[src/rtl/tacho_multi.sv]
// Multi-channel fan tachometer: synchronise and glitch-filter each tacho input,
// count rising edges over a one-second gate, latch saturating counts and raise
// stall/overflow flags with a maskable level interrupt, all exposed on a CSR bus.
module tacho_multi #(
  parameter logic [4:0]  BASE_ADDR  = 5'h0,
  parameter int unsigned CHANNELS   = 2,
  parameter int unsigned CNT_WIDTH  = 12,
  parameter int unsigned FILTER_LEN = 4
) (
  input  logic                clk,
  input  logic                rst,
  input  logic [4:0]          csr_a,
  input  logic [7:0]          csr_di,
  input  logic                csr_we,
  output logic [7:0]          csr_do,
  input  logic                ce_1s,
  input  logic [CHANNELS-1:0] tacho_in,
  output logic                irq
);

  localparam int unsigned          NCH       = 4;
  localparam logic [3:0]           CH_MASK   = 4'((1 << CHANNELS) - 1);
  localparam logic [3:0]           FILT_LAST = 4'(FILTER_LEN - 1);
  localparam logic [CNT_WIDTH-1:0] CNT_MAX   = '1;

  logic [3:0] ctrl_en, ctrl_ie, stall_flg, ovf_flg;
  logic [7:0] thresh;
  logic [3:0] tacho_pad, sync1, sync2, flt, flt_d, rise, ovf;
  logic [3:0] stall_set, ovf_set;
  logic [3:0]           fcnt [NCH];
  logic [CNT_WIDTH-1:0] live [NCH];
  logic [CNT_WIDTH-1:0] lat  [NCH];

  logic [5:0] diff;
  logic [4:0] off;
  logic       hit, wr_ctrl, wr_status, wr_thresh;
  logic [7:0] clr;

  assign tacho_pad = 4'(tacho_in);
  assign diff      = {1'b0, csr_a} - {1'b0, BASE_ADDR};
  assign off       = diff[4:0];
  assign hit       = !diff[5] && (off <= 5'd11);
  assign wr_ctrl   = csr_we && hit && (off == 5'd0);
  assign wr_status = csr_we && hit && (off == 5'd1);
  assign wr_thresh = csr_we && hit && (off == 5'd2);
  assign clr       = wr_status ? csr_di : 8'h00;

  // Per-channel flag set conditions evaluated at the gate pulse
  always_comb begin
    stall_set = '0;
    ovf_set   = '0;
    for (int i = 0; i < NCH; i++) begin
      stall_set[i] = ce_1s && ctrl_en[i] && (live[i] < CNT_WIDTH'(thresh));
      ovf_set[i]   = ce_1s && ovf[i];
    end
  end

  // Input synchronisers, glitch filters, edge detect, live and latched counters
  always_ff @(posedge clk) begin
    if (rst) begin
      sync1 <= '0;
      sync2 <= '0;
      flt   <= '0;
      flt_d <= '0;
      rise  <= '0;
      ovf   <= '0;
      for (int i = 0; i < NCH; i++) begin
        fcnt[i] <= '0;
        live[i] <= '0;
        lat[i]  <= '0;
      end
    end else begin
      sync1 <= tacho_pad;
      sync2 <= sync1;
      for (int i = 0; i < NCH; i++) begin
        if (!ctrl_en[i]) begin
          flt[i]   <= 1'b0;
          flt_d[i] <= 1'b0;
          rise[i]  <= 1'b0;
          ovf[i]   <= 1'b0;
          fcnt[i]  <= '0;
          live[i]  <= '0;
          if (ce_1s) lat[i] <= '0;
        end else begin
          flt_d[i] <= flt[i];
          rise[i]  <= flt[i] & ~flt_d[i];
          if (sync2[i] == flt[i]) begin
            fcnt[i] <= '0;
          end else if (fcnt[i] == FILT_LAST) begin
            flt[i]  <= ~flt[i];
            fcnt[i] <= '0;
          end else begin
            fcnt[i] <= fcnt[i] + 4'd1;
          end
          // An edge coincident with the gate opens the new window at 1
          if (ce_1s) begin
            lat[i]  <= live[i];
            live[i] <= CNT_WIDTH'(rise[i]);
            ovf[i]  <= 1'b0;
          end else if (rise[i]) begin
            if (live[i] == CNT_MAX) ovf[i] <= 1'b1;
            else live[i] <= live[i] + CNT_WIDTH'(1);
          end
        end
      end
    end
  end

  // CSR registers; status flags are write-1-to-clear with set priority
  always_ff @(posedge clk) begin
    if (rst) begin
      ctrl_en   <= '0;
      ctrl_ie   <= '0;
      thresh    <= '0;
      stall_flg <= '0;
      ovf_flg   <= '0;
      irq       <= 1'b0;
    end else begin
      if (wr_ctrl) begin
        ctrl_en <= csr_di[3:0] & CH_MASK;
        ctrl_ie <= csr_di[7:4] & CH_MASK;
      end
      if (wr_thresh) thresh <= csr_di;
      stall_flg <= ((stall_flg & ~clr[3:0]) | stall_set) & CH_MASK;
      ovf_flg   <= ((ovf_flg & ~clr[7:4]) | ovf_set) & CH_MASK;
      irq       <= |(stall_flg & ctrl_ie);
    end
  end

  // Combinational read mux; count registers map two bytes per channel from +4
  always_comb begin
    logic [1:0] ch;
    ch     = off[2:1] - 2'd2;
    csr_do = 8'h00;
    if (hit) begin
      case (off)
        5'd0:    csr_do = {ctrl_ie, ctrl_en};
        5'd1:    csr_do = {ovf_flg, stall_flg};
        5'd2:    csr_do = thresh;
        5'd3:    csr_do = 8'h00;
        default: csr_do = off[0] ? 8'(lat[ch] >> 8) : lat[ch][7:0];
      endcase
    end
  end

endmodule

[config.mk]
export PLATFORM = asap7
export DESIGN_NAME = tacho_multi
export DESIGN_NICKNAME = d
export VERILOG_FILES = /design/src/rtl/tacho_multi.sv
export SDC_FILE = /design/constraint.sdc
export NUM_CORES = 1
export LEC_CHECK = 0
export BUFFER_PORTS_ARGS = -buffer_cell BUFx2_ASAP7_75t_R
export CORE_ASPECT_RATIO = 1.2
export CORE_UTILIZATION = 55
export CORNER = TC
export CTS_CLUSTER_DIAMETER = 30
export DETAILED_ROUTE_END_ITERATION = 7
export PLACE_DENSITY_LB_ADDON = 0.25
export REMOVE_ABC_BUFFERS = 1
export SYNTH_ARGS = -nofsm -noshare
export SYNTH_HDL_FRONTEND = slang
export SYNTH_SLANG_ARGS = --single-unit
[constraint.sdc]
# times in ps, capacitances in fF
create_clock -name clk -period 883 [get_ports clk]
set_clock_uncertainty 10 [all_clocks]
set_input_delay 264.9 -clock clk [delete_from_list [all_inputs] [get_ports clk]]
set_output_delay 264.9 -clock clk [all_outputs]
set_load 2 [all_outputs]
# Word-level counts from Yosys, hierarchy flattened
# Memories as Yosys holds them, arrays and structs flattened.
# Index checks and enable logic that the tools add are counted.
[word_totals]
ff_bits = 29
ramBits = 112
out_inout_bits = 9
inputBits = 19
n_memories = 3
word_cells = 189
[mem_list]
columns = ["name", "depth", "word_bits", "read_ports", "rd_ports_with_merged_regs", "write_ports", "line_no", "text"]
rows = [
  ["lat", 4, 12, 1, 0, 4, "32", "logic [CNT_WIDTH-1:0] lat [NCH];"],
  ["live", 4, 12, 2, 0, 4, "31", "logic [CNT_WIDTH-1:0] live [NCH];"],
  ["fcnt", 4, 4, 2, 0, 4, "30", "logic [3:0] fcnt [NCH];"],
]
[op_classes]
n_reduce_logical = 20
muxes = 92
bitwise = 41
n_eq_ne = 9
n_lt_le_gt_ge = 3
addsub = 5
[ops]
columns = ["op", "count"]
rows = [
  ["$mux 12", 14],
  ["$mux 1", 64],
  ["$mux 4", 10],
  ["$pmux 8 s4", 1],
  ["$add 12x1->12 const B", 2],
  ["$eq 12x12->1 const B", 2],
  ["$lt 12x8->1", 2],
  ["$or 1x1->1", 24],
  ["$mux 8", 2],
  ["$eq 5x2->1 const B", 2],
  ["$logic_and 1x1->1", 10],
  ["$add 4x1->4 const B", 2],
  ["$eq 4x2->1 const B", 2],
  ["$not 1->1", 8],
  ["$reduce_and 2->1", 4],
  ["$and 2x2->2", 3],
  ["$mux 6", 1],
  ["$reduce_or 3->1", 2],
  ["$eq 5x1->1 const B", 1],
  ["$le 5x4->1 const B", 1],
  ["$logic_not 5->1", 1],
  ["$not 2->2", 2],
  ["$or 2x2->2", 2],
  ["$reduce_or 2->1", 2],
  ["4 further kinds", 6],
]

# Logic depth before layout (Yosys ltp)
# Gate-level depths: netlist (run 1).
# An unclocked memory read counts as a cell.
[logic_depth]
ltp_word = 9
ltp_mapped = 9

# Worst setup path after synthesis (run 1)
# No wires, ideal clock.
[synth_path]
path_type = "input to output"
startpoint = "input csr_a[1]"
endpoint = "output csr_do[4]"
path_slack_ps = 174.3
path_buffers = 2
arrival_ps = 433.8
cell_stages = 7
cell_sequence = "BUFx3 > INVx1 > OR5x1 > BUFx2 > OA222x2 > OA21x2 > NOR2x1"
[synth_via]
elab_chain_cells = 5
[synth_rtl]
columns = ["item", "line_no", "text"]
rows = [
  ["from (decl)", "12", "input logic [4:0] csr_a,"],
  ["$sub 2x2->2", "133", "ch = off[2:1] - 2'd2;"],
  ["$mem_v2 4x12", "n/a", ""],
  ["$mux 8", "141", "default: csr_do = off[0] ? 8'(lat[ch] >> 8) : lat[ch][7:0];"],
  ["$pmux 8 s4", "136", "case (off)"],
  ["$mux 8 (*)", "135", "if (hit) begin"],
  ["to (decl)", "15", "output logic [7:0] csr_do,"],
]
# Every way passes the cells marked *; elsewhere a longest branch is shown, timed or not.

# Worst setup path in the final report (run 1)
# Same ends and word-level chain as after synthesis.

==> impl_metrics.csv, run 1 <==
group,metric,value,unit
routing,drt_iter0_drc,124,
worst_setup_path,cp-start-kind,"input pin",
min_path,hold_start,"flt_d[0]$_SDFF_PP0_",
worst_setup_path,regToRegEndpoint,"ovf[1]$_SDFFE_PP0P_",
logic_synthesis,yosysMostFrequentCell,"DFFHQNx1",
floorplan,dieWidth,11.4,um
job,drv_cap,0,
min_path,min_delay_worst_endpoint,"rise[0]$_SDFF_PP0_",
floorplan,rows,41,
worst_setup_path,critPathKind,"input pin to output port",
placed_design,hpwl,790,um
logic_synthesis,synthArstFlopShare,0,
sta,hold_slack,37.0,ps
cells_and_area,fin_area,62.6,sq um
placed_design,globalplace.congestion,0.608,
routing,drtAntennaViolNets,0,
sta,grt_setup_unrepaired,"no",
worst_setup_path,critPathMaxStageDelay,81,ps
cts,clock-sinks,85,
routing,vias,3764,
worst_setup_path,r2r_cells,6,
worst_setup_path,crit_path_top_delay_cell,"OR5x1",
worst_setup_path,r2r_setup_slack,545,ps
status,status,"completed",
logic_synthesis,avgSynthCellArea,0.139,sq um
routing,firstDrtPassIters,4,
worst_setup_path,path_cells,"BUFx2 -> INVx1 -> OR5x1 -> OA222x2 -> OA21x2 -> NOR2x1 -> BUFx2",
sta,min_period,798,ps
sta,finalSetupTns,0,ps
sta,slew_headroom,0.430,
logic_synthesis,yosysTopAreaCell,"DFFHQNx1",
routing,wirelength,1.06,mm
cts,h-tree-depth,3,
power,power.leakage,54.6,nW
logic_synthesis,yosysTopAreaCellShare,0.421,
worst_setup_path,cp_data_required_time,608,ps
logic_synthesis,synthFlopType,"DFFHQNx1",
routing,via_per_inst,7.24,
worst_setup_path,path_max_fanout,17,
global_route,grt_max_degree,27,
logic_synthesis,ys_warn_count,1,
sta,report.final.slew_viol_count,0,
routing,post_drt_wl_per_cell,2.03,um
cells_and_area,fillCellCount,566,
cells_and_area,final_util,0.602,
power,worst_ir_drop_vdd,1.37,mV
sta,period_share,0.903,
cts,cts_setup_buffers,0,
logic_synthesis,ys_top_cells_by_count,"DFFHQNx1, INVx1, NAND2x1",
power,powerDensity,3100,nW/um^2
logic_synthesis,yosysSeqAreaShare,0.421,
global_route,grtUsageTotal,0.0875,
placed_design,portBuffers,27,
logic_synthesis,synth_seq_cells,85,
logic_synthesis,netlist_top_cells_area,"DFFHQNx1, OAI22x1, NAND2x1, OA211x2, AND2x2",
cts,clockBufferDepth,2,
logic_synthesis,synth_area,58.8,sq um
floorplan,dieArea,152,sq um
floorplan,coreArea,104,sq um
placed_design,placed_cells,504,
cts,cts_tree,"done",
floorplan,die_h,13.3,um
cts,holdBufCountCts,0,
global_route,grt_pass1_wl,1.71,mm
cts,ctsResizeCount,0,
cells_and_area,instances_no_fill,520,
placed_design,place_area,60.9,sq um
logic_synthesis,synthCells,424,
min_path,worstHoldPathType,"register to register",
sta,finalSetupViolCount,0,
cells_and_area,drive_above_1_share,0.329,
worst_setup_path,end_kind,"output port",
routing,drc,0,
sta,fmax,1250,MHz
global_route,grt.overflow.total,0,
logic_synthesis,ys_types,34,
cts,cts-buffers-inserted,9,
worst_setup_path,critPathBufInv,3,
cells_and_area,fin_nets,452,
floorplan,start_util,0.565,
worst_setup_path,path_delay_family,"buffers and inverters",
sta,tightest_slew,182,ps
cells_and_area,syn2layout_area_growth,6.44,%
cts,clk_pin_slew,26,ps
worst_setup_path,worstReg2RegStart,"live[0][12]$_SDFFCE_PN0P_",
cts,cts-root-buf,"BUFx4",
cts,insertion_delay,65,ps
worst_setup_path,cp_data_arrival_time,523,ps
worst_setup_path,crit_top_cell,"BUFx2",
cells_and_area,insertedDiodeCount,0,
floorplan,pin_count,28,
min_path,min_path_cells,1,
sta,hold_viol,0,
global_route,grt_pass1_vias,3489,
cell families after synthesis:
kind of cell    share of synthesized area
simple gates                        0.231
compound gates                      0.227
flops                               0.421
buf+inv                            0.0647
xor+xnor                           0.0518
fa+ha+maj                         0.00446
where the power goes:
group	switching (mW)	total, mW	internal [mW]
clock network	0.0396	0.0709	0.0313
registers	0.000345	0.114	0.113
logic	0.00557	0.00963	0.00403
layout by cell type, fill, tap and decap left out, drive strengths merged, types with 2 or more instances in the layout:
cell type / instances
NOR3: 3
MAJ: 2
NOR2: 20
OA22: 5
NAND2: 31
AO21: 21
OAI22: 26
AO22: 3
OA211: 22
XNOR2: 6
AND3: 19
OR4: 4
AOI21: 3
BUF: 39
OR5: 9
OR2: 8
OA21: 10
OR3: 20
AND4: 4
OAI21: 7
OA222: 6
AND2: 27
DFFHQN: 85
XOR2: 13
AND5: 2
INV: 38
final cells by class:
cell class                      count  area [sq um]  area share
Sequential cell                    85          24.8       0.396
Clock buffer                       12          1.40      0.0224
Timing Repair Buffer               27          1.97      0.0314
Multi-Input combinational cell    276          30.2       0.483
Clock inverter                      4         0.350     0.00559
Tap cell                           82          2.39      0.0382
Inverter                           34          1.49      0.0238
worst max-delay path by stage:
stage                     cells past startpoint  startpoint        end
after floorplan                               5    csr_a[1]  csr_do[4]
after global placement                        7    csr_a[1]  csr_do[4]
after detailed placement                      7    csr_a[1]  csr_do[5]
after CTS                                     7    csr_a[1]  csr_do[5]
after global routing                          7    csr_a[1]  csr_do[5]
final                                         7    csr_a[1]  csr_do[4]
stage by stage:
stage / total power [mW] / setup WS (ps)
finish: 0.194 / 85.2
floorplan: 0.125 / 179
detailed placement: 0.128 / 91.2
global placement: 0.128 / 94.9
global route: 0.199 / 77.8
CTS: 0.195 / 90.4
flip-flops by register name (all words and copies together), names as in the netlist:
signal	flops
ovf_flg	2
irq	1
fcnt	8
sync1	2
stall_flg	2
ctrl_ie	2
thresh	8
flt	2
flt_d	2
ovf	2
ctrl_en	2
live	24
lat	24
sync2	2
rise	2
layer usage:
metal / vias to the layer above / wire length [um] / global-route usage
M3: 197 / 518 / 0.173
M6: 0 / 0 / 0
M7: - / 0 / 0
M4: 18 / 99 / 0.0295
M5: 0 / 19 / 0.0218
M2: 2034 / 418 / 0.203
M1: 1515 / - / -
worst register-to-register path, delay by kind of cell (launching register included):
family          cells  stage delay [ps]
flops               1               80
simple gates        5              208
compound gates      1               29
Note: power is estimated with default switching activity, not from simulation.
==> run 2, diff against run 1 <==
--- a/config.mk
+++ b/config.mk
@@ -6,7 +6,7 @@
 export NUM_CORES = 1
 export LEC_CHECK = 0
 export BUFFER_PORTS_ARGS = -buffer_cell BUFx2_ASAP7_75t_R
-export CORE_ASPECT_RATIO = 1.2
+export CORE_ASPECT_RATIO = 0.7
 export CORE_UTILIZATION = 55
 export CORNER = TC
 export CTS_CLUSTER_DIAMETER = 30
==> run 2 against run 1 <==
  * Flip-flop and latch count stayed put
  * Final cell count is 3.8% lower
  * Critical endpoint is now csr_do[5]
  * Largest cell class unchanged
  * Die area is 0.31% higher
==> impl_metrics.csv, run 2 (same netlist as run 1, synthesis figures left out) <==
group,metric,value,unit
routing,drc,0,
worst_setup_path,path_delay_family,"buffers and inverters",
cells_and_area,fin_area,62.3,sq um
global_route,grt_pass1_vias,3521,
sta,period_share,0.907,
cts,clockBufferDepth,2,
floorplan,die_h,10.7,um
cells_and_area,drive_above_1_share,0.329,
worst_setup_path,critPathBufInv,3,
sta,tightest_slew,172,ps
cts,insertion_delay,64,ps
routing,drtAntennaViolNets,0,
placed_design,place_ws,84.8,ps
placed_design,hpwl,787,um
sta,report.final.slew_viol_count,0,
global_route,grtUsageTotal,0.0885,
routing,post_drt_wl_per_cell,2.13,um
floorplan,start_util,0.571,
worst_setup_path,regToRegEndpoint,"ovf[1]$_SDFFE_PP0P_",
cells_and_area,instances_no_fill,500,
power,power_frac_comb,0.047,
sta,hold_viol,0,
cts,cts_tree,"done",
power,powerDensity,3260,nW/um^2
placed_design,globalplace.congestion,0.582,
sta,finalSetupViolCount,0,
sta,slew_headroom,0.464,
worst_setup_path,cp_data_arrival_time,526,ps
routing,wirelength,1.07,mm
min_path,min_path_cells,1,
cells_and_area,syn2layout_area_growth,5.97,%
job,drv_cap,0,
cells_and_area,reg.largest.list,"lat: 24 flops, live: 24 flops",
min_path,worstHoldPathType,"register to register",
cells_and_area,insertedDiodeCount,0,
cts,cts_setup_buffers,0,
worst_setup_path,critPathMaxStageDelay,81,ps
cts,clock-sinks,85,
worst_setup_path,r2r_setup_slack,543,ps
placed_design,placed_cells,484,
cts,holdBufCountCts,0,
worst_setup_path,critPathKind,"input pin to output port",
min_path,min_delay_worst_endpoint,"rise[0]$_SDFF_PP0_",
global_route,grt_max_degree,27,
sta,hold_slack,36.5,ps
sta,grt_setup_unrepaired,"no",
worst_setup_path,cp_data_required_time,608,ps
floorplan,dieArea,153,sq um
floorplan,dieWidth,14.4,um
floorplan,rows,31,
placed_design,portBuffers,27,
cells_and_area,final_common_cell,"DFFHQNx1",
worst_setup_path,cp-start-kind,"input pin",
worst_setup_path,path_cells,"BUFx2 -> INVx1 -> OR5x1 -> OA222x2 -> OA21x2 -> NOR2x1 -> BUFx2",
power,seqPwrFrac,0.560,
worst_setup_path,r2r_cells,6,
cts,cts-root-buf,"BUFx4",
placed_design,place_area,60.3,sq um
min_path,hold_start,"flt_d[0]$_SDFF_PP0_",
worst_setup_path,worstReg2RegStart,"live[0][12]$_SDFFCE_PN0P_",
global_route,grt_pass1_wl,1.72,mm
routing,via_per_inst,7.79,
cts,cts-buffers-inserted,9,
cells_and_area,fin_nets,452,
power,p_total,0.203,mW
cts,ctsResizeCount,0,
power,switching_share,0.216,
cts,clk_pin_slew,24,ps
floorplan,pin_count,28,
power,worst_ir_drop_vdd,0.932,mV
power,power.internal,0.159,mW
worst_setup_path,path_max_fanout,17,
cells_and_area,layout_common_cells,"DFFHQNx1, INVx1, NAND2x1",
sta,fmax,1250,MHz
routing,drt_iter0_drc,140,
sta,finalSetupTns,0,ps
cells_and_area,final_util,0.605,
worst_setup_path,crit_top_cell,"BUFx2",
power,netSwitchingPower,0.0438,mW
sta,min_period,800,ps
global_route,grt.overflow.total,0,
cts,h-tree-depth,3,
sta,worst_slack,82.6,ps
floorplan,coreArea,103,sq um
worst_setup_path,crit_path_top_delay_cell,"OR5x1",
power,p_clk_frac,0.393,
power,power.leakage,55.1,nW
routing,firstDrtPassIters,4,
status,status,"completed",
routing,vias,3896,
worst_setup_path,end_kind,"output port",
[run 2: how the worst max path moves through the flow]
stage	from	to	depth (start not counted)
global route	csr_a[1]	csr_do[5]	7
finish	csr_a[1]	csr_do[5]	7
CTS	csr_a[1]	csr_do[5]	7
global placement	csr_a[1]	csr_do[5]	7
floorplan	csr_a[1]	csr_do[4]	5
detailed placement	csr_a[1]	csr_do[5]	7
[run 2: per-layer routing]
layer	part of all wire	routed length, um	GRT usage	up-vias
M1	-	-	-	1515
M2	0.44	471	0.226	2141
M3	0.43	458	0.150	225
M4	0.11	121	0.0378	15
M5	0.013	14	0.0193	0
M6	0	0	0	0
M7	0	0	0	-
[run 2: power groups by stage]
stage	Combinational [mW]	Clock (mW)	Sequential (mW)
2_1_floorplan	0.00600	0	0.119
3_3_place_gp	0.00953	0	0.119
3_5_place_dp	0.00956	0	0.119
4_1_cts	0.00959	0.0808	0.114
5_1_grt	0.0101	0.0846	0.114
6_report	0.00961	0.0800	0.114
[run 2: area by class of cell]
cell class / count / area (sq um)
flip-flops and latches: 85 / 24.8
fillers: 519 / 40.7
inverters: 34 / 1.49
well taps: 62 / 1.81
clock buffers: 15 / 1.98
multi-input cells: 276 / 30.2
clock inverters: 1 / 0.0729
repair buffers: 27 / 1.97
==> run 3, diff against run 2 <==
--- a/config.mk
+++ b/config.mk
@@ -7,7 +7,7 @@
 export LEC_CHECK = 0
 export BUFFER_PORTS_ARGS = -buffer_cell BUFx2_ASAP7_75t_R
 export CORE_ASPECT_RATIO = 0.7
-export CORE_UTILIZATION = 55
+export CORE_UTILIZATION = 43
 export CORNER = TC
 export CTS_CLUSTER_DIAMETER = 30
 export DETAILED_ROUTE_END_ITERATION = 7
==> run 3 against run 2 <==
  * Worst hold slack got worse by 0.93 ps
  * Core utilization shrank 13 points
  * Fmax is 0.68% lower
  * First-iteration DRC count fell by 19%
  * Combinational power up 0.6%
  * Sequential share of layout area fell by 0.26 points
  * Sequential power hardly changed
  * Critical path type unchanged
  * Largest power group unchanged
  * Highest routed layer unchanged
==> impl_metrics.csv, run 3 (same netlist as run 1, synthesis figures left out) <==
group,metric,value,unit
floorplan,start_util,0.447,
status,status,"completed",
worst_setup_path,worstReg2RegStart,"live[0][12]$_SDFFCE_PN0P_",
worst_setup_path,crit_path_top_delay_cell,"OR5x1",
placed_design,portBuffers,27,
power,power.leakage,55.4,nW
global_route,grt.overflow.total,0,
placed_design,place_area,60.5,sq um
cts,cts-buffers-inserted,9,
routing,drtAntennaViolNets,0,
floorplan,pin_count,28,
sta,report.final.slew_viol_count,0,
min_path,worstHoldPathType,"register to register",
floorplan,dieWidth,16.0,um
routing,drt_iter0_drc,114,
cts,ctsResizeCount,0,
cts,cts-root-buf,"BUFx4",
worst_setup_path,r2r_cells,6,
placed_design,place_ws,81.4,ps
power,powerDensity,3340,nW/um^2
cts,insertion_delay,65,ps
power,p_clk_frac,0.410,
power,netSwitchingPower,0.0463,mW
routing,drc,0,
placed_design,globalplace.congestion,0.561,
sta,slew_headroom,0.446,
floorplan,coreArea,132,sq um
cells_and_area,drive_above_1_share,0.329,
power,switching_share,0.221,
cells_and_area,seq_area,24.8,sq um
sta,worst_slack,77.1,ps
worst_setup_path,end_kind,"output port",
sta,tightest_slew,177,ps
sta,period_share,0.913,
min_path,min_path_cells,1,
global_route,grt_max_degree,27,
worst_setup_path,path_cells,"BUFx2 -> INVx1 -> OR5x1 -> OA222x2 -> OA21x2 -> NOR2x1 -> BUFx2",
worst_setup_path,crit_start,"csr_a[1]",
routing,post_drt_wl_per_cell,2.20,um
global_route,grt_pass1_wl,1.81,mm
power,seqPwrFrac,0.543,
worst_setup_path,crit_top_cell,"BUFx2",
job,drv_cap,0,
routing,firstDrtPassIters,4,
cells_and_area,fin_area,62.7,sq um
sta,hold_viol,0,
cells_and_area,insertedDiodeCount,0,
worst_setup_path,cp-start-kind,"input pin",
worst_setup_path,path_max_fanout,17,
power,power_frac_comb,0.046,
cts,clk_pin_slew,26,ps
cells_and_area,syn2layout_area_growth,6.67,%
sta,finalSetupViolCount,0,
floorplan,die_h,11.8,um
sta,finalSetupTns,0,ps
cts,cts_tree,"done",
cts,holdBufCountCts,0,
cells_and_area,fin_nets,452,
cts,h-tree-depth,3,
floorplan,rows,35,
worst_setup_path,critPathMaxStageDelay,83,ps
global_route,grtUsageTotal,0.0747,
min_path,min_delay_worst_endpoint,"rise[0]$_SDFF_PP0_",
placed_design,hpwl,823,um
sta,fmax,1240,MHz
global_route,grt_pass1_vias,3628,
cells_and_area,instances_no_fill,508,
sta,min_period,806,ps
worst_setup_path,cp_data_arrival_time,531,ps
worst_setup_path,regToRegEndpoint,"ovf[1]$_SDFFE_PP0P_",
cts,cts_setup_buffers,0,
worst_setup_path,cp_data_required_time,608,ps
cells_and_area,reg.largest.list,"lat: 24 flops, live: 24 flops",
cts,clockBufferDepth,2,
cells_and_area,fillCellCount,642,
routing,wirelength,1.12,mm
cells_and_area,layout_common_cells,"DFFHQNx1, INVx1, NAND2x1",
sta,grt_setup_unrepaired,"no",
cells_and_area,multiInputGateArea,30.2,sq um
worst_setup_path,critPathKind,"input pin to output port",
cts,clock-sinks,85,
power,power.internal,0.163,mW
placed_design,placed_cells,492,
floorplan,dieArea,188,sq um
routing,via_per_inst,7.62,
power,worst_ir_drop_vdd,1.29,mV
cells_and_area,final_common_cell,"DFFHQNx1",
worst_setup_path,r2r_setup_slack,541,ps
routing,vias,3873,
min_path,hold_start,"flt_d[0]$_SDFF_PP0_",
run 3: per-layer routing:
metal / GRT usage / part of all wire / wire, um / vias up
M1: - / - / - / 1515
M2: 0.201 / 0.49 / 546 / 2156
M3: 0.121 / 0.40 / 451 / 182
M4: 0.0296 / 0.088 / 98 / 20
M5: 0.0163 / 0.017 / 19 / 0
M6: 0 / 0 / 0 / 0
M7: 0 / 0 / 0 / -
run 3: critical path: cells and delay by family:
family                 cells  cell delay, ps
AND/OR/NAND/NOR            2              95
AO/OA/AOI/OAI              2              59
buffers and inverters      3             106
run 3: stage by stage:
| step | utilization | total power, mW | hold WS [ps] |
|---|---|---|---|
| CTS | 0.477 | 0.210 | 36.1 |
| floorplan | - | 0.125 | 37.7 |
| finish | 0.477 | 0.209 | 35.5 |
| detailed placement | 0.460 | 0.128 | 39.2 |
| global placement | 0.460 | 0.128 | 38.9 |
| global route | 0.477 | 0.214 | 36.8 |
run 3: final cells by class:
cell class | instances | share of cell area
clock buffers | 13 | 0.0316
clock inverters | 3 | 0.00395
inverters | 34 | 0.0237
well taps | 70 | 0.0325
repair buffers | 27 | 0.0314
flip-flops and latches | 85 | 0.395
multi-input cells | 276 | 0.482
run 3: power groups by stage:
stage	Combinational [mW]	Clock (mW)	Sequential, mW
after global routing	0.0101	0.0903	0.114
after global placement	0.00961	0	0.119
after CTS	0.00965	0.0866	0.114
final	0.00967	0.0859	0.114
after detailed placement	0.00961	0	0.119
after floorplan	0.00600	0	0.119
run 3: worst max-delay path by stage:
stage          slack, ps        end  cells after the start
4_1_cts               81  csr_do[5]                      7
5_1_grt               67  csr_do[4]                      7
3_3_place_gp          83  csr_do[5]                      7
2_1_floorplan        179  csr_do[4]                      5
6_report              77  csr_do[5]                      7
3_5_place_dp          81  csr_do[5]                      7
